==> config.mk <==
export PLATFORM = asap7
export DESIGN_NAME = multicycle_control_flat
export DESIGN_NICKNAME = d
export VERILOG_FILES = /design/src/rtl/multicycle_control_pkg.sv /design/src/rtl/multicycle_control_if.sv /design/src/rtl/multicycle_control.sv /design/src/flat_wrapper.sv
export SDC_FILE = /design/constraint.sdc
export NUM_CORES = 1
export LEC_CHECK = 0
export BUFFER_PORTS_ARGS = -buffer_cell BUFx2_ASAP7_75t_R
export CAP_MARGIN = 20
export CORE_MARGIN = 2
export CORE_UTILIZATION = 51
export CORNER = WC
export CTS_BUF_LIST = BUFx4_ASAP7_75t_R BUFx8_ASAP7_75t_R BUFx16f_ASAP7_75t_R
export CTS_CLUSTER_DIAMETER = 30
export CTS_CLUSTER_SIZE = 28
export DETAILED_ROUTE_END_ITERATION = 6
export PLACE_DENSITY = 0.84
export SLEW_MARGIN = 15
export SYNTH_ARGS = -nofsm -noshare
export SYNTH_HDL_FRONTEND = slang
export SYNTH_SLANG_ARGS = --single-unit
export TNS_END_PERCENT = 10
==> constraint.sdc <==
# times in ps, capacitances in fF
create_clock -name clk -period 608 [get_ports clk]
set_input_delay 91.2 -clock clk [delete_from_list [all_inputs] [get_ports clk]]
set_output_delay 91.2 -clock clk [all_outputs]
set_load 2 [all_outputs]
==> src/rtl/multicycle_control_pkg.sv <==
// Shared definitions for the multicycle CPU sequencer: state encodings, opcodes,
// datapath select codes and the packed control-word layout.
package multicycle_control_pkg;

    localparam int unsigned STATE_W  = 4;
    localparam int unsigned OPCODE_W = 6;

    localparam logic [OPCODE_W-1:0] OP_RTYPE = 6'h00;
    localparam logic [OPCODE_W-1:0] OP_LW    = 6'h23;
    localparam logic [OPCODE_W-1:0] OP_SW    = 6'h2B;
    localparam logic [OPCODE_W-1:0] OP_BEQ   = 6'h04;
    localparam logic [OPCODE_W-1:0] OP_J     = 6'h02;
    localparam logic [OPCODE_W-1:0] OP_ADDI  = 6'h08;

    typedef enum logic [STATE_W-1:0] {
        S_IDLE     = 4'd0,
        S_FETCH    = 4'd1,
        S_DECODE   = 4'd2,
        S_MEM_ADDR = 4'd3,
        S_MEM_RD   = 4'd4,
        S_MEM_WB   = 4'd5,
        S_MEM_WR   = 4'd6,
        S_EXEC     = 4'd7,
        S_R_WB     = 4'd8,
        S_BRANCH   = 4'd9,
        S_JUMP     = 4'd10,
        S_ADDI_EX  = 4'd11,
        S_ADDI_WB  = 4'd12,
        S_TRAP     = 4'd15
    } state_e;

    typedef enum logic [1:0] {
        ALU_ADD   = 2'b00,
        ALU_SUB   = 2'b01,
        ALU_FUNCT = 2'b10
    } alu_op_e;

    typedef enum logic [1:0] {
        PCSRC_ALU    = 2'b00,
        PCSRC_ALUOUT = 2'b01,
        PCSRC_JUMP   = 2'b10
    } pc_src_e;

    typedef enum logic [1:0] {
        SRCB_B        = 2'b00,
        SRCB_FOUR     = 2'b01,
        SRCB_SEXT     = 2'b10,
        SRCB_SEXT_SH2 = 2'b11
    } alu_src_b_e;

    typedef struct packed {
        logic       pc_write;
        logic       pc_write_cond;
        logic       iord;
        logic       mem_read;
        logic       mem_write;
        logic       ir_write;
        logic       mem_to_reg;
        pc_src_e    pc_source;
        alu_op_e    alu_op;
        logic       alu_src_a;
        alu_src_b_e alu_src_b;
        logic       reg_write;
        logic       reg_dst;
        logic       illegal_op;
    } ctrl_t;

    // Loads and stores share the address-computation state.
    function automatic logic is_mem_op(input logic [OPCODE_W-1:0] op);
        return (op == OP_LW) || (op == OP_SW);
    endfunction

endpackage

==> src/rtl/multicycle_control_if.sv <==
// Sequencer <-> datapath bundle: IR opcode and memory handshake in, control pins out.
interface multicycle_control_if;
    import multicycle_control_pkg::*;

    logic [OPCODE_W-1:0] opcode;
    logic                mem_ready;
    logic                PCWrite;
    logic                PCWriteCond;
    logic                IorD;
    logic                MemRead;
    logic                MemWrite;
    logic                IRWrite;
    logic                MemtoReg;
    logic [1:0]          PCSource;
    logic [1:0]          ALUOp;
    logic                ALUSrcA;
    logic [1:0]          ALUSrcB;
    logic                RegWrite;
    logic                RegDst;
    logic                illegal_op;
    logic [STATE_W-1:0]  state_dbg;

    modport master (
        input  opcode, mem_ready,
        output PCWrite, PCWriteCond, IorD, MemRead, MemWrite, IRWrite, MemtoReg,
               PCSource, ALUOp, ALUSrcA, ALUSrcB, RegWrite, RegDst, illegal_op, state_dbg
    );

    modport slave (
        output opcode, mem_ready,
        input  PCWrite, PCWriteCond, IorD, MemRead, MemWrite, IRWrite, MemtoReg,
               PCSource, ALUOp, ALUSrcA, ALUSrcB, RegWrite, RegDst, illegal_op, state_dbg
    );

endinterface

==> src/rtl/multicycle_control.sv <==
// Moore sequencer of the multicycle CPU: decodes the IR opcode and drives every datapath
// control pin per cycle, with memory wait-states and an absorbing illegal-opcode trap.
module multicycle_control
    import multicycle_control_pkg::*;
(
    input  logic                 clk,
    input  logic                 reset_n,
    multicycle_control_if.master bus
);

    state_e r_state;
    state_e w_next_state;
    ctrl_t  w_ctrl;

    always_ff @(posedge clk or negedge reset_n) begin
        if (!reset_n) begin
            r_state <= S_IDLE;
        end else begin
            r_state <= w_next_state;
        end
    end

    // Outputs depend on state only; FETCH additionally gates IR/PC loads with mem_ready.
    always_comb begin
        w_next_state = r_state;
        w_ctrl       = '0;
        case (r_state)
            S_IDLE: begin
                w_next_state = S_FETCH;
            end
            S_FETCH: begin
                w_ctrl.mem_read  = 1'b1;
                w_ctrl.alu_src_b = SRCB_FOUR;
                w_ctrl.pc_source = PCSRC_ALU;
                w_ctrl.ir_write  = bus.mem_ready;
                w_ctrl.pc_write  = bus.mem_ready;
                if (bus.mem_ready) w_next_state = S_DECODE;
            end
            S_DECODE: begin
                w_ctrl.alu_src_b = SRCB_SEXT_SH2;
                if (is_mem_op(bus.opcode))       w_next_state = S_MEM_ADDR;
                else if (bus.opcode == OP_RTYPE) w_next_state = S_EXEC;
                else if (bus.opcode == OP_BEQ)   w_next_state = S_BRANCH;
                else if (bus.opcode == OP_J)     w_next_state = S_JUMP;
                else if (bus.opcode == OP_ADDI)  w_next_state = S_ADDI_EX;
                else                             w_next_state = S_TRAP;
            end
            S_MEM_ADDR: begin
                w_ctrl.alu_src_a = 1'b1;
                w_ctrl.alu_src_b = SRCB_SEXT;
                w_ctrl.alu_op    = ALU_ADD;
                if (bus.opcode == OP_LW)      w_next_state = S_MEM_RD;
                else if (bus.opcode == OP_SW) w_next_state = S_MEM_WR;
                else                          w_next_state = S_TRAP;
            end
            S_MEM_RD: begin
                w_ctrl.mem_read = 1'b1;
                w_ctrl.iord     = 1'b1;
                if (bus.mem_ready) w_next_state = S_MEM_WB;
            end
            S_MEM_WB: begin
                w_ctrl.reg_write  = 1'b1;
                w_ctrl.mem_to_reg = 1'b1;
                w_next_state      = S_FETCH;
            end
            S_MEM_WR: begin
                w_ctrl.mem_write = 1'b1;
                w_ctrl.iord      = 1'b1;
                if (bus.mem_ready) w_next_state = S_FETCH;
            end
            S_EXEC: begin
                w_ctrl.alu_src_a = 1'b1;
                w_ctrl.alu_src_b = SRCB_B;
                w_ctrl.alu_op    = ALU_FUNCT;
                w_next_state     = S_R_WB;
            end
            S_R_WB: begin
                w_ctrl.reg_write = 1'b1;
                w_ctrl.reg_dst   = 1'b1;
                w_next_state     = S_FETCH;
            end
            S_BRANCH: begin
                w_ctrl.alu_src_a     = 1'b1;
                w_ctrl.alu_src_b     = SRCB_B;
                w_ctrl.alu_op        = ALU_SUB;
                w_ctrl.pc_write_cond = 1'b1;
                w_ctrl.pc_source     = PCSRC_ALUOUT;
                w_next_state         = S_FETCH;
            end
            S_JUMP: begin
                w_ctrl.pc_write  = 1'b1;
                w_ctrl.pc_source = PCSRC_JUMP;
                w_next_state     = S_FETCH;
            end
            S_ADDI_EX: begin
                w_ctrl.alu_src_a = 1'b1;
                w_ctrl.alu_src_b = SRCB_SEXT;
                w_ctrl.alu_op    = ALU_ADD;
                w_next_state     = S_ADDI_WB;
            end
            S_ADDI_WB: begin
                w_ctrl.reg_write = 1'b1;
                w_next_state     = S_FETCH;
            end
            S_TRAP: begin
                w_ctrl.illegal_op = 1'b1;
                w_next_state      = S_TRAP;
            end
            default: begin
                w_next_state = S_TRAP;
            end
        endcase
    end

    assign bus.PCWrite     = w_ctrl.pc_write;
    assign bus.PCWriteCond = w_ctrl.pc_write_cond;
    assign bus.IorD        = w_ctrl.iord;
    assign bus.MemRead     = w_ctrl.mem_read;
    assign bus.MemWrite    = w_ctrl.mem_write;
    assign bus.IRWrite     = w_ctrl.ir_write;
    assign bus.MemtoReg    = w_ctrl.mem_to_reg;
    assign bus.PCSource    = w_ctrl.pc_source;
    assign bus.ALUOp       = w_ctrl.alu_op;
    assign bus.ALUSrcA     = w_ctrl.alu_src_a;
    assign bus.ALUSrcB     = w_ctrl.alu_src_b;
    assign bus.RegWrite    = w_ctrl.reg_write;
    assign bus.RegDst      = w_ctrl.reg_dst;
    assign bus.illegal_op  = w_ctrl.illegal_op;
    assign bus.state_dbg   = r_state;

endmodule

==> src/flat_wrapper.sv <==
// flat-port wrapper written by rule: the top's interface ports become plain ports
module multicycle_control_flat import multicycle_control_pkg::*;
  (clk, reset_n, bus_opcode, bus_mem_ready, bus_PCWrite, bus_PCWriteCond, bus_IorD, bus_MemRead, bus_MemWrite, bus_IRWrite, bus_MemtoReg, bus_PCSource, bus_ALUOp, bus_ALUSrcA, bus_ALUSrcB, bus_RegWrite, bus_RegDst, bus_illegal_op, bus_state_dbg);
  multicycle_control_if bus_i ();
  input  logic clk;
  input  logic reset_n;
  input wire logic [$bits(bus_i.opcode)-1:0] bus_opcode;
  input wire logic [$bits(bus_i.mem_ready)-1:0] bus_mem_ready;
  output wire logic [$bits(bus_i.PCWrite)-1:0] bus_PCWrite;
  output wire logic [$bits(bus_i.PCWriteCond)-1:0] bus_PCWriteCond;
  output wire logic [$bits(bus_i.IorD)-1:0] bus_IorD;
  output wire logic [$bits(bus_i.MemRead)-1:0] bus_MemRead;
  output wire logic [$bits(bus_i.MemWrite)-1:0] bus_MemWrite;
  output wire logic [$bits(bus_i.IRWrite)-1:0] bus_IRWrite;
  output wire logic [$bits(bus_i.MemtoReg)-1:0] bus_MemtoReg;
  output wire logic [$bits(bus_i.PCSource)-1:0] bus_PCSource;
  output wire logic [$bits(bus_i.ALUOp)-1:0] bus_ALUOp;
  output wire logic [$bits(bus_i.ALUSrcA)-1:0] bus_ALUSrcA;
  output wire logic [$bits(bus_i.ALUSrcB)-1:0] bus_ALUSrcB;
  output wire logic [$bits(bus_i.RegWrite)-1:0] bus_RegWrite;
  output wire logic [$bits(bus_i.RegDst)-1:0] bus_RegDst;
  output wire logic [$bits(bus_i.illegal_op)-1:0] bus_illegal_op;
  output wire logic [$bits(bus_i.state_dbg)-1:0] bus_state_dbg;
  assign bus_i.opcode = bus_opcode;
  assign bus_i.mem_ready = bus_mem_ready;
  assign bus_PCWrite = bus_i.PCWrite;
  assign bus_PCWriteCond = bus_i.PCWriteCond;
  assign bus_IorD = bus_i.IorD;
  assign bus_MemRead = bus_i.MemRead;
  assign bus_MemWrite = bus_i.MemWrite;
  assign bus_IRWrite = bus_i.IRWrite;
  assign bus_MemtoReg = bus_i.MemtoReg;
  assign bus_PCSource = bus_i.PCSource;
  assign bus_ALUOp = bus_i.ALUOp;
  assign bus_ALUSrcA = bus_i.ALUSrcA;
  assign bus_ALUSrcB = bus_i.ALUSrcB;
  assign bus_RegWrite = bus_i.RegWrite;
  assign bus_RegDst = bus_i.RegDst;
  assign bus_illegal_op = bus_i.illegal_op;
  assign bus_state_dbg = bus_i.state_dbg;
  multicycle_control u_core (.clk(clk), .reset_n(reset_n), .bus(bus_i));
endmodule
==> results.md, run 1 <==
* CP startpoint kind: flop
* Layout overhead on the synthesized area at 30.9%
* XOR/XNOR Fraction of Synth Area at 3.66%
* Worst setup EP type: primary output
* DIE WIDTH at approximately 8.1 um
* Clock power share at under 10%
* Pin count of the biggest net entering global routing at 14
* Final slew viol count at 0
* Die height at 8.15 um
* PortBufs at 29
* Clk_skew at roughly 1.3 ps
* Num CTS Buffers at 3
* Cells after Synth at 84
* Cell-internal power at between 50 and 60 uW
* Seq pwr share at between 10% and 20%
* Simple-Gate Fraction of Synth Area at a little over a third
* CTS Sinks at 4
* Setup TNS Final at 0 ps
* Rows at 14
* Worst VDD drop at ~0.0025 V
* First drt pass iteration count at 2
* Count of state elements after synthesis at 4
* Reg2Reg Setup Slack at 188 ps
* Status: complete, no violations
* Slew at the pin closest to its max-slew limit at around 170 ps
* Critical-path maximum fanout at 12
* Net Sw Frac at a little under half
* Design Power at around 110 uW
* DR iter-0 viols at 53
* Combinational family with the most area after synthesis: simple AND/OR/NAND/NOR gates
* FF-to-FF Start: u_core.bus.state_dbg[0]
* Most common cell after layout, fill and taps aside: BUFx2
* Final Cycle Share at between 80% and 90%
* Post-synthesis adder-cell area fraction at 0%
* R2R depth at 5
* Layout cell share with drive strength beyond 1 at a little over half
* Drt total wl at 230 um
* Compound-gate portion of the synthesized area at between 20 and 30%
* Vias at between 800 and 900
* Crit path required time at between 500 and 600 ps
* Post-Syn Area at 8.76 um2
* Cell taking the most area after synthesis: DFFASRHQNx1
* Pleak at roughly 130 nW
* CP Class: flop to primary output
* Crit path to: bus_IRWrite
* Slew margin rel. at 45.7%
* Post-DP HPWL at 194 um
* CTS tree: built
* Vias in the first global route at between 700 and 800
* Layout Nets at 122
* Routed vias/inst at approximately 6.3
* Core area at roughly 15 um2
* Die area at about 66 um2
* Shortest period the worst path allows at ~540 ps
* Starting Density at between 50 and 60%
* CTS clk-pin slew, worst paths at about 15 ps
* Max Fclk at 1870 MHz
* CTS Root Cell: BUFx4
* Max reg flops at 4
* Yosys warns at 1
* # hold bufs at CTS at 0
* Pwr Density at 9500 nW/um2
* Post-synth top area share at between 10% and 20%
* First-pass GRT wire length at roughly 380 um
* Fin. Hold Viols at 0
* M3 wire length at slightly above 90 um
* M4 wire len at approximately 43 um
* RSZ-0062 raised after global routing: false
* Wire length per cell at roughly 1.7 um
* Crit path arrival time at 444 ps
* Sw power at between 50 and 60 uW
* Io pins at 30
* RD Place Congestion at between 0.5 and 0.6
* Crit. Startpoint: u_core.bus.state_dbg[0]
* PostCTS Resize Cnt at 0
* H-Tree Depth at 1
* Synth area leaders: DFFASRHQNx1, AND3x1, AND2x2, AO21x1, BUFx2
* HP Class: input pin to async pin
* Total global routing overflow at 0
* Synthesized area per cell at around 0.10 um2
* Remaining antenna violation count after routing at 0
* Reg-to-Reg End: u_core.bus.state_dbg[1]
* Setup-failing EPs final at 0
* Total GRT Usage at under 10%
* ANT cells at 0
* Commonest non-fill, non-tap cells in the layout: BUFx2, AND3x1, AND2x2
* Unique cell type count in the Yosys netlist at 27
* Sequential area share after synthesis at between 10% and 20%
* Max-cap violations at 0
* Drt drc at 0
* Comb power frac at about 73%
* Worst skew pair latency at between 60 and 70 ps
* CTS max path bufs at 2
* Setup bufs post-CTS at 0
* M2 wire length at 86 um
==> how the worst min path moves through the flow <==
stage	end	start
3_3_place_gp	u_core.bus.state_dbg[2]	reset_n
2_1_floorplan	u_core.bus.state_dbg[0]	reset_n
4_1_cts	u_core.bus.state_dbg[3]	reset_n
5_1_grt	u_core.bus.state_dbg[2]	reset_n
6_report	u_core.bus.state_dbg[1]	reset_n
3_5_place_dp	u_core.bus.state_dbg[0]	reset_n
==> cells in the mapped netlist, drive strengths merged <==
| master | instances |
|---|---|
| AND2 | 8 |
| AND3 | 9 |
| AND4 | 1 |
| AO21 | 8 |
| AO22 | 1 |
| AO32 | 1 |
| AOI21 | 3 |
| AOI211 | 1 |
| AOI22 | 1 |
| BUF | 9 |
| DFFASRHQN | 4 |
| INV | 11 |
| NAND2 | 3 |
| NOR2 | 2 |
| OA21 | 3 |
| OA211 | 4 |
| OAI21 | 1 |
| OR2 | 2 |
| OR3 | 5 |
| OR4 | 2 |
| OR5 | 2 |
| TIEHI | 1 |
| XNOR2 | 1 |
| XOR2 | 1 |
==> through the flow <==
step	worst slack [ps]	hold slack [ps]	util, %	cells	area [um2]
finish	72.7	20.4	75.0	139	11.5
global route	60.2	20.2	75.0	139	11.5
CTS	75.6	21.0	75.0	139	11.5
detailed placement	144	87.5	73.0	136	11.2
global placement	155	87.2	73.0	136	11.2
floorplan	231	63.0	-	87	8.89
==> layout make-up <==
type | instances | area (um2)
clock buffer | 3 | 0.306
tie | 4 | 0.175
inverter | 11 | 0.539
sequential | 4 | 1.52
multi-input combinational | 59 | 5.93
timing repair buffer | 30 | 2.19
tap | 28 | 0.816
fill | 93 | 3.83
==> worst max-delay path: stages (launching register included) <==
cell         delay, ps
DFFASRHQNx1        147
INVx2               60
AND2x2              48
AND3x1              54
AND2x2              39
BUFx2               31
==> power by group through the flow <==
| stage | registers [mW] | logic, mW | clock network (mW) |
|---|---|---|---|
| 6_report | 0.0201 | 0.0796 | 0.00928 |
| 5_1_grt | 0.0208 | 0.0838 | 0.00975 |
| 4_1_cts | 0.0201 | 0.0803 | 0.00922 |
| 3_5_place_dp | 0.0202 | 0.0802 | 0 |
| 3_3_place_gp | 0.0200 | 0.0795 | 0 |
| 2_1_floorplan | 0.0149 | 0.0713 | 0 |
==> logic make-up (layout without fill, tap and decap cells) <==
family,count (synthesis),after routing
other,1,4
AO/OA/AOI/OAI,23,23
flip-flops,4,4
buffers and inverters,20,44
XOR/XNOR,2,2
AND/OR/NAND/NOR,34,34
==> routing by layer <==
| layer | part of all wire [%] | vias to the layer above | global-route usage, % |
|---|---|---|---|
| M3 | 40 | 73 | 7.15 |
| M1 | - | 339 | - |
| M7 | 0 | - | 0 |
| M2 | 37 | 455 | 9.32 |
| M6 | 0 | 0 | 0 |
| M4 | 19 | 10 | 3.11 |
| M5 | 3.5 | 0 | 1.54 |
(Power assumes the default switching activity.)
==> run 2: changes to the inputs <==
CORE_ASPECT_RATIO = 0.9   (was unset)
CORE_UTILIZATION = 43   (was 51)
PLACE_DENSITY = 0.76   (was 0.84)
clock period = 460 ps   (was 608 ps; I/O delays follow)
==> run 2 against run 1 <==
Net effect:
- critical path depth down 1
- register-to-register slack got worse by 100 ps
- routed wire length rose by 8.7%
- utilization fell by 12 points
- die area grew 9.3%
- sequential power up 11%
- hold slack improved by 0.73 ps
- largest cell class unchanged
- largest power group unchanged
- sequential share of layout area fell by 0.47 points
- global-route usage fell by 0.057 points
==> results.md, run 2 (synthesis results as in run 1) <==
* RD Place Congestion at 0.493 (was 0.511)
* Slowest stage cell, crit path: DFFASRHQNx1 (unchanged)
* Critical path, cell by cell: BUFx2 -> AND2x2 -> AND2x2 -> BUFx2 (was INVx2 -> AND2x2 -> AND3x1 -> AND2x2 -> BUFx2)
* Total GRT Usage at 4.22% (was 4.28%)
* Clock power share at 8.3% (was 8.5%)
* Setup ws final at 14.0 ps (was 72.7 ps)
* Worst setup EP type: primary output (unchanged)
* Wire length per cell at 1.71 um (was 1.65 um)
* Drt total wl at 250 um (was 230 um)
* Reg-to-Reg End: u_core.bus.state_dbg[0] (was u_core.bus.state_dbg[1])
* CTS clk-pin slew, worst paths at 16 ps (was 15 ps)
* ANT cells at 0 (unchanged)
* Pwr Density at 12500 nW/um2 (was 9500 nW/um2)
* Layout Nets at 127 (was 122)
* Critical-path maximum fanout at 8 (was 12)
* Clk_skew at 1.58 ps (was 1.27 ps)
* Setup bufs post-CTS at 0 (unchanged)
* CTS tree: built (unchanged)
* Shortest period the worst path allows at around 450 ps
* Crit path arrival time at 377 ps (was 444 ps)
* Worst VDD drop at 0.00428 V (was 0.00253 V)
* First-pass GRT wire length at 408 um (was 380 um)
* Layout cell share with drive strength beyond 1 at 54.3% (was 52.3%)
* Crit path required time at 391 ps (was 517 ps)
* Final slew viol count at 0 (unchanged)
* Most common cell after layout, fill and taps aside: BUFx2 (unchanged)
* CTS max path bufs at 2 (unchanged)
* Hold_ws at 21.1 ps (was 20.4 ps)
* Layout overhead on the synthesized area at 35.8% (was 30.9%)
* Max-cap violations at 0 (unchanged)
* Total global routing overflow at 0 (unchanged)
* Max reg flops at 4 (unchanged)
* DIE WIDTH at 8.76 um (was 8.15 um)
* Dpl ws at 85.8 ps (was 144 ps)
* Vias at 896 (was 877)
* Starting Density at 46.1% (was 57.2%)
* CP max stage delay at 137 ps (was 147 ps)
* Layout Utilization at 62.5% (was 75.0%)
* Setup-failing EPs final at 0 (unchanged)
* Slew margin rel. at 60.5% (was 45.7%)
* Die area at 72.5 um2 (was 66.3 um2)
* Slew at the pin closest to its max-slew limit at 126 ps (was 174 ps)
* Crit. Startpoint: u_core.bus.state_dbg[1] (was u_core.bus.state_dbg[0])
* Status: complete, no violations (unchanged)
* Cell-internal power at 80.0 uW (was 58.4 uW)
* HP Class: input pin to async pin (unchanged)
* Final Cycle Share at 97.0%
* FF-to-FF Start: u_core.bus.state_dbg[1] (was u_core.bus.state_dbg[0])
* CTS Root Cell: BUFx4 (unchanged)
* Net Sw Frac at 46.1% (was 46.3%)
* Commonest non-fill, non-tap cells in the layout: BUFx2, AND3x1, AND2x2 (unchanged)
* Seq pwr share at 15.0% (was 18.5%)
* PortBufs at 29 (unchanged)
* Post-DP HPWL at 205 um (was 194 um)
* Placed cells at 142 (was 136)
* Reg2Reg Setup Slack at 87 ps (was 188 ps)
* Comb power frac at 76.7% (was 73.0%)
* Worst skew pair latency at 63 ps (about the same)
* DR iter-0 viols at 22 (was 53)
* Die height at 8.28 um (was 8.15 um)
* Setup TNS Final at 0 ps (unchanged)
* First drt pass iteration count at 2 (unchanged)
* CP Class: flop to primary output (unchanged)
* Pleak at 139 nW (was 134 nW)
* Fillers at 113 (was 93)
* Core area at 19.0 um2 (was 15.3 um2)
* Routed vias/inst at 6.14 (was 6.31)
* RSZ-0062 raised after global routing: false (unchanged)
* CP startpoint kind: flop (unchanged)
* Vias in the first global route at 819 (was 784)
* FF+latch area at 1.52 um2 (unchanged)
* Num CTS Buffers at 3 (unchanged)
* Max Fclk at about 2200 MHz
* Fin cells at 146 (was 139)
* Crit path to: bus_PCSource[0] (was bus_IRWrite)
* Io pins at 30 (unchanged)
* R2R depth at 5 (unchanged)
* CTS Sinks at 4 (unchanged)
* Sw power at 68.5 uW (was 50.4 uW)
* Pin count of the biggest net entering global routing at 12 (was 14)
* Rows at 15 (was 14)
* Area of the multi-input gates at 5.93 um2 (unchanged)
* H-Tree Depth at 1 (unchanged)
* Drt drc at 0 (unchanged)
* Remaining antenna violation count after routing at 0 (unchanged)
* Fin. Hold Viols at 0 (unchanged)
## run 2: changes by cell type in the layout (fill, tap and decap cells not counted)
cell	delta
BUFx2	+5
## run 2: per-layer routing
metal	up-vias	track usage [%]	wire (um)
M4	11	1.78	26
M2	480	9.52	104
M1	349	-	-
M5	0	1.27	10
M3	56	7.92	109
M6	0	0	0
M7	-	0	0
## run 2: stage by stage
step	area (um2)	power [mW]
finish	11.9	0.149
global route	11.9	0.156
CTS	11.9	0.150
detailed placement	11.5	0.137
global placement	11.5	0.136
floorplan	8.89	0.114
## run 2: timing repair
action                                 CTS  global route
endpoints found under the hold margin    4             0
hold buffers                             1             0
gates resized for setup                  0             0
setup endpoints to repair                0             0
## run 2: power groups by stage
stage / sequential, mW / clock (mW) / combinational [mW]
5_1_grt: 0.0227 / 0.0130 / 0.120
6_report: 0.0223 / 0.0123 / 0.114
3_3_place_gp: 0.0221 / 0 / 0.114
4_1_cts: 0.0222 / 0.0122 / 0.115
3_5_place_dp: 0.0223 / 0 / 0.115
2_1_floorplan: 0.0197 / 0 / 0.0942
## run 2: how the worst min path moves through the flow
stage	from	endpoint	slack, ps	depth (start not counted)
3_3_place_gp	reset_n	u_core.bus.state_dbg[2]	65	1
3_5_place_dp	reset_n	u_core.bus.state_dbg[2]	65	1
6_report	reset_n	u_core.bus.state_dbg[1]	21	2
4_1_cts	reset_n	u_core.bus.state_dbg[1]	21	2
5_1_grt	reset_n	u_core.bus.state_dbg[1]	22	2
2_1_floorplan	reset_n	u_core.bus.state_dbg[0]	41	0
## run 2: layout make-up
cell class                 instances  area share (%)
multi-input combinational         59            49.9
tie                                4            1.47
sequential                         4            12.7
tap                               30            7.35
inverter                          11            4.53
timing repair buffer              35            21.4
clock buffer                       3            2.57
## run 2: critical path: cells and delay by family, from the launching register on
family | cells | cell delay, ps
AND/OR/NAND/NOR | 2 | 77
flip-flops | 1 | 137
buffers and inverters | 2 | 98
==> run 3: changes to the inputs <==
--- a/constraint.sdc
+++ b/constraint.sdc
@@ -4,2 +4,2 @@
 set_output_delay 69 -clock clk [all_outputs]
-set_load 2 [all_outputs]
+set_load 1 [all_outputs]
==> run 3 against run 2 <==
Net effect:
- first-iteration DRC count stayed put
- die area stayed put
- hold slack worse by 0.46 ps
- sequential share of layout area stayed put
- critical path depth stayed put
- clock power hardly changed
- flip-flop and latch count stayed put
- via count is 7.6% lower
- setup slack better by 9.0 ps
==> results.md, run 3 (synthesis results as in run 1) <==
* Pwr Density at 11800 nW/um2 (was 12500 nW/um2)
* Most common cell after layout, fill and taps aside: BUFx2 (unchanged)
* Core area at 19.0 um2 (unchanged)
* Remaining antenna violation count after routing at 0 (unchanged)
* Area post-placement at 11.5 um2 (unchanged)
* CTS max path bufs at 2 (unchanged)
* Total global routing overflow at 0 (unchanged)
* Fin. Hold Viols at 0 (unchanged)
* CP Class: flop to primary output (unchanged)
* Io pins at 30 (unchanged)
* Clk_skew at 1.17 ps (was 1.58 ps)
* M4 wire len at 23 um (was 26 um)
* HP Class: input pin to async pin (unchanged)
* Post-DP HPWL at 203 um (was 205 um)
* Layout cell share with drive strength beyond 1 at 54.3% (unchanged)
* Layout Nets at 127 (unchanged)
* Max Fclk at 2290 MHz (was 2240 MHz)
* Slew at the pin closest to its max-slew limit at 120 ps (was 126 ps)
* Rows at 15 (unchanged)
* Cell-internal power at 79.8 uW (was 80.0 uW)
* Setup bufs post-CTS at 0 (unchanged)
* Crit path arrival time at 368 ps (was 377 ps)
* Slew margin rel. at 62.4% (was 60.5%)
* Starting Density at 46.1% (unchanged)
* M2 wire length at 100 um (was 104 um)
* Pleak at 139 nW (about the same)
* Crit path required time at 391 ps (about the same)
* CP startpoint kind: flop (unchanged)
* PortBufs at 29 (unchanged)
* H-Tree Depth at 1 (unchanged)
* Placed cells at 142 (unchanged)
* Total GRT Usage at 3.87% (was 4.22%)
* Reg2Reg Setup Slack at 93 ps (was 87 ps)
* # hold bufs at CTS at 1 (unchanged)
* Shortest period the worst path allows at 437 ps (was 446 ps)
* Die area at 72.5 um2 (unchanged)
* DIE WIDTH at 8.76 um (unchanged)
* Seq pwr share at 15.4% (was 15.0%)
* Die height at 8.28 um (unchanged)
* Setup TNS Final at 0 ps (unchanged)
* ANT cells at 0 (unchanged)
* CTS Root Cell: BUFx4 (unchanged)
* Layout overhead on the synthesized area at 35.8% (unchanged)
* Worst setup EP type: primary output (unchanged)
* RD Place Congestion at 0.497 (was 0.493)
* Pin count of the biggest net entering global routing at 12 (unchanged)
* Final slew viol count at 0 (unchanged)
* CTS Sinks at 4 (unchanged)
* Critical-path maximum fanout at 8 (unchanged)
* RSZ-0062 raised after global routing: false (unchanged)
* R2R depth at 5 (unchanged)
* Cell area after layout at 11.9 um2 (unchanged)
* Drt drc at 0 (unchanged)
* Worst VDD drop at 0.00340 V (was 0.00428 V)
* Sw power at 61.0 uW (was 68.5 uW)
* Vias at 828 (was 896)
* Fin cells at 146 (unchanged)
* Design Power at 141 uW (was 149 uW)
* Comb power frac at 75.9% (was 76.7%)
* First drt pass iteration count at 2 (unchanged)
* Routed vias/inst at 5.67 (was 6.14)
* DR iter-0 viols at 22 (unchanged)
* Drt total wl at 235 um (was 250 um)
* Final Cycle Share at 95.0% (was 97.0%)
* Status: complete, no violations (unchanged)
* Commonest non-fill, non-tap cells in the layout: BUFx2, AND3x1, AND2x2 (unchanged)
* Clock power share at 8.7% (was 8.3%)
* Reg-to-Reg End: u_core.bus.state_dbg[0] (unchanged)
* Worst skew pair latency at 63 ps (about the same)
* Setup-failing EPs final at 0 (unchanged)
* Max reg flops at 4 (unchanged)
* Vias in the first global route at 811 (was 819)
* First-pass GRT wire length at 376 um (was 408 um)
* PostCTS Resize Cnt at 0 (unchanged)
* Net Sw Frac at 43.3% (was 46.1%)
* CTS tree: built (unchanged)
* Max-cap violations at 0 (unchanged)
* Fillers at 126 (was 113)
* CTS clk-pin slew, worst paths at 15 ps (was 16 ps)
* M3 wire length at 99 um (was 109 um)
* FF-to-FF Start: u_core.bus.state_dbg[1] (unchanged)
* Num CTS Buffers at 3 (unchanged)
* Wire length per cell at 1.61 um (was 1.71 um)
-- run 3: critical path: stages (launching register included) --
cell	delay, ps
DFFASRHQNx1	134
BUFx2	63
AND2x2	41
AND2x2	35
BUFx2	31
-- run 3: how the worst max path moves through the flow --
stage | from | endpoint | slack (ps)
after floorplan | u_core.bus.state_dbg[0] | bus_RegWrite | 108
after global placement | u_core.bus.state_dbg[0] | bus_RegWrite | 92
after detailed placement | u_core.bus.state_dbg[0] | bus_RegWrite | 90
after CTS | u_core.bus.state_dbg[0] | bus_RegWrite | 22
after global routing | u_core.bus.state_dbg[1] | bus_RegDst | 13
final | u_core.bus.state_dbg[1] | bus_ALUOp[0] | 23
-- run 3: cell type report --
class / instances / area (um2) / share of cell area (%)
multi-input combinational: 59 / 5.93 / 49.9
timing repair buffer: 35 / 2.55 / 21.4
sequential: 4 / 1.52 / 12.7
tap: 30 / 0.875 / 7.35
inverter: 11 / 0.539 / 4.53
clock buffer: 3 / 0.306 / 2.57
tie: 4 / 0.175 / 1.47
-- run 3: power groups by stage --
stage / combinational (mW) / clock (mW) / sequential [mW]
final: 0.107 / 0.0123 / 0.0217
after detailed placement: 0.108 / 0 / 0.0219
after floorplan: 0.0875 / 0 / 0.0197
after global placement: 0.107 / 0 / 0.0218
after global routing: 0.113 / 0.0128 / 0.0222
after CTS: 0.108 / 0.0123 / 0.0217
-- run 3: per-layer routing --
layer | share of wire (%) | global-route usage (%) | vias up
M3 | 42 | 7.40 | 56
M4 | 9.8 | 1.22 | 11
M7 | 0 | 0 | -
M5 | 4.3 | 1.73 | 0
M2 | 43 | 8.45 | 412
M1 | - | - | 349
M6 | 0 | 0 | 0
-- run 3: metrics by stage --
| stage | worst slack, ps | hold slack [ps] | util [%] |
|---|---|---|---|
| 3_3_place_gp | 92.1 | 64.8 | 60.5 |
| 5_1_grt | 13.1 | 20.8 | 62.5 |
| 2_1_floorplan | 108 | 40.8 | - |
| 6_report | 23.1 | 20.7 | 62.5 |
| 4_1_cts | 22.1 | 20.9 | 62.5 |
| 3_5_place_dp | 90.5 | 65.0 | 60.5 |
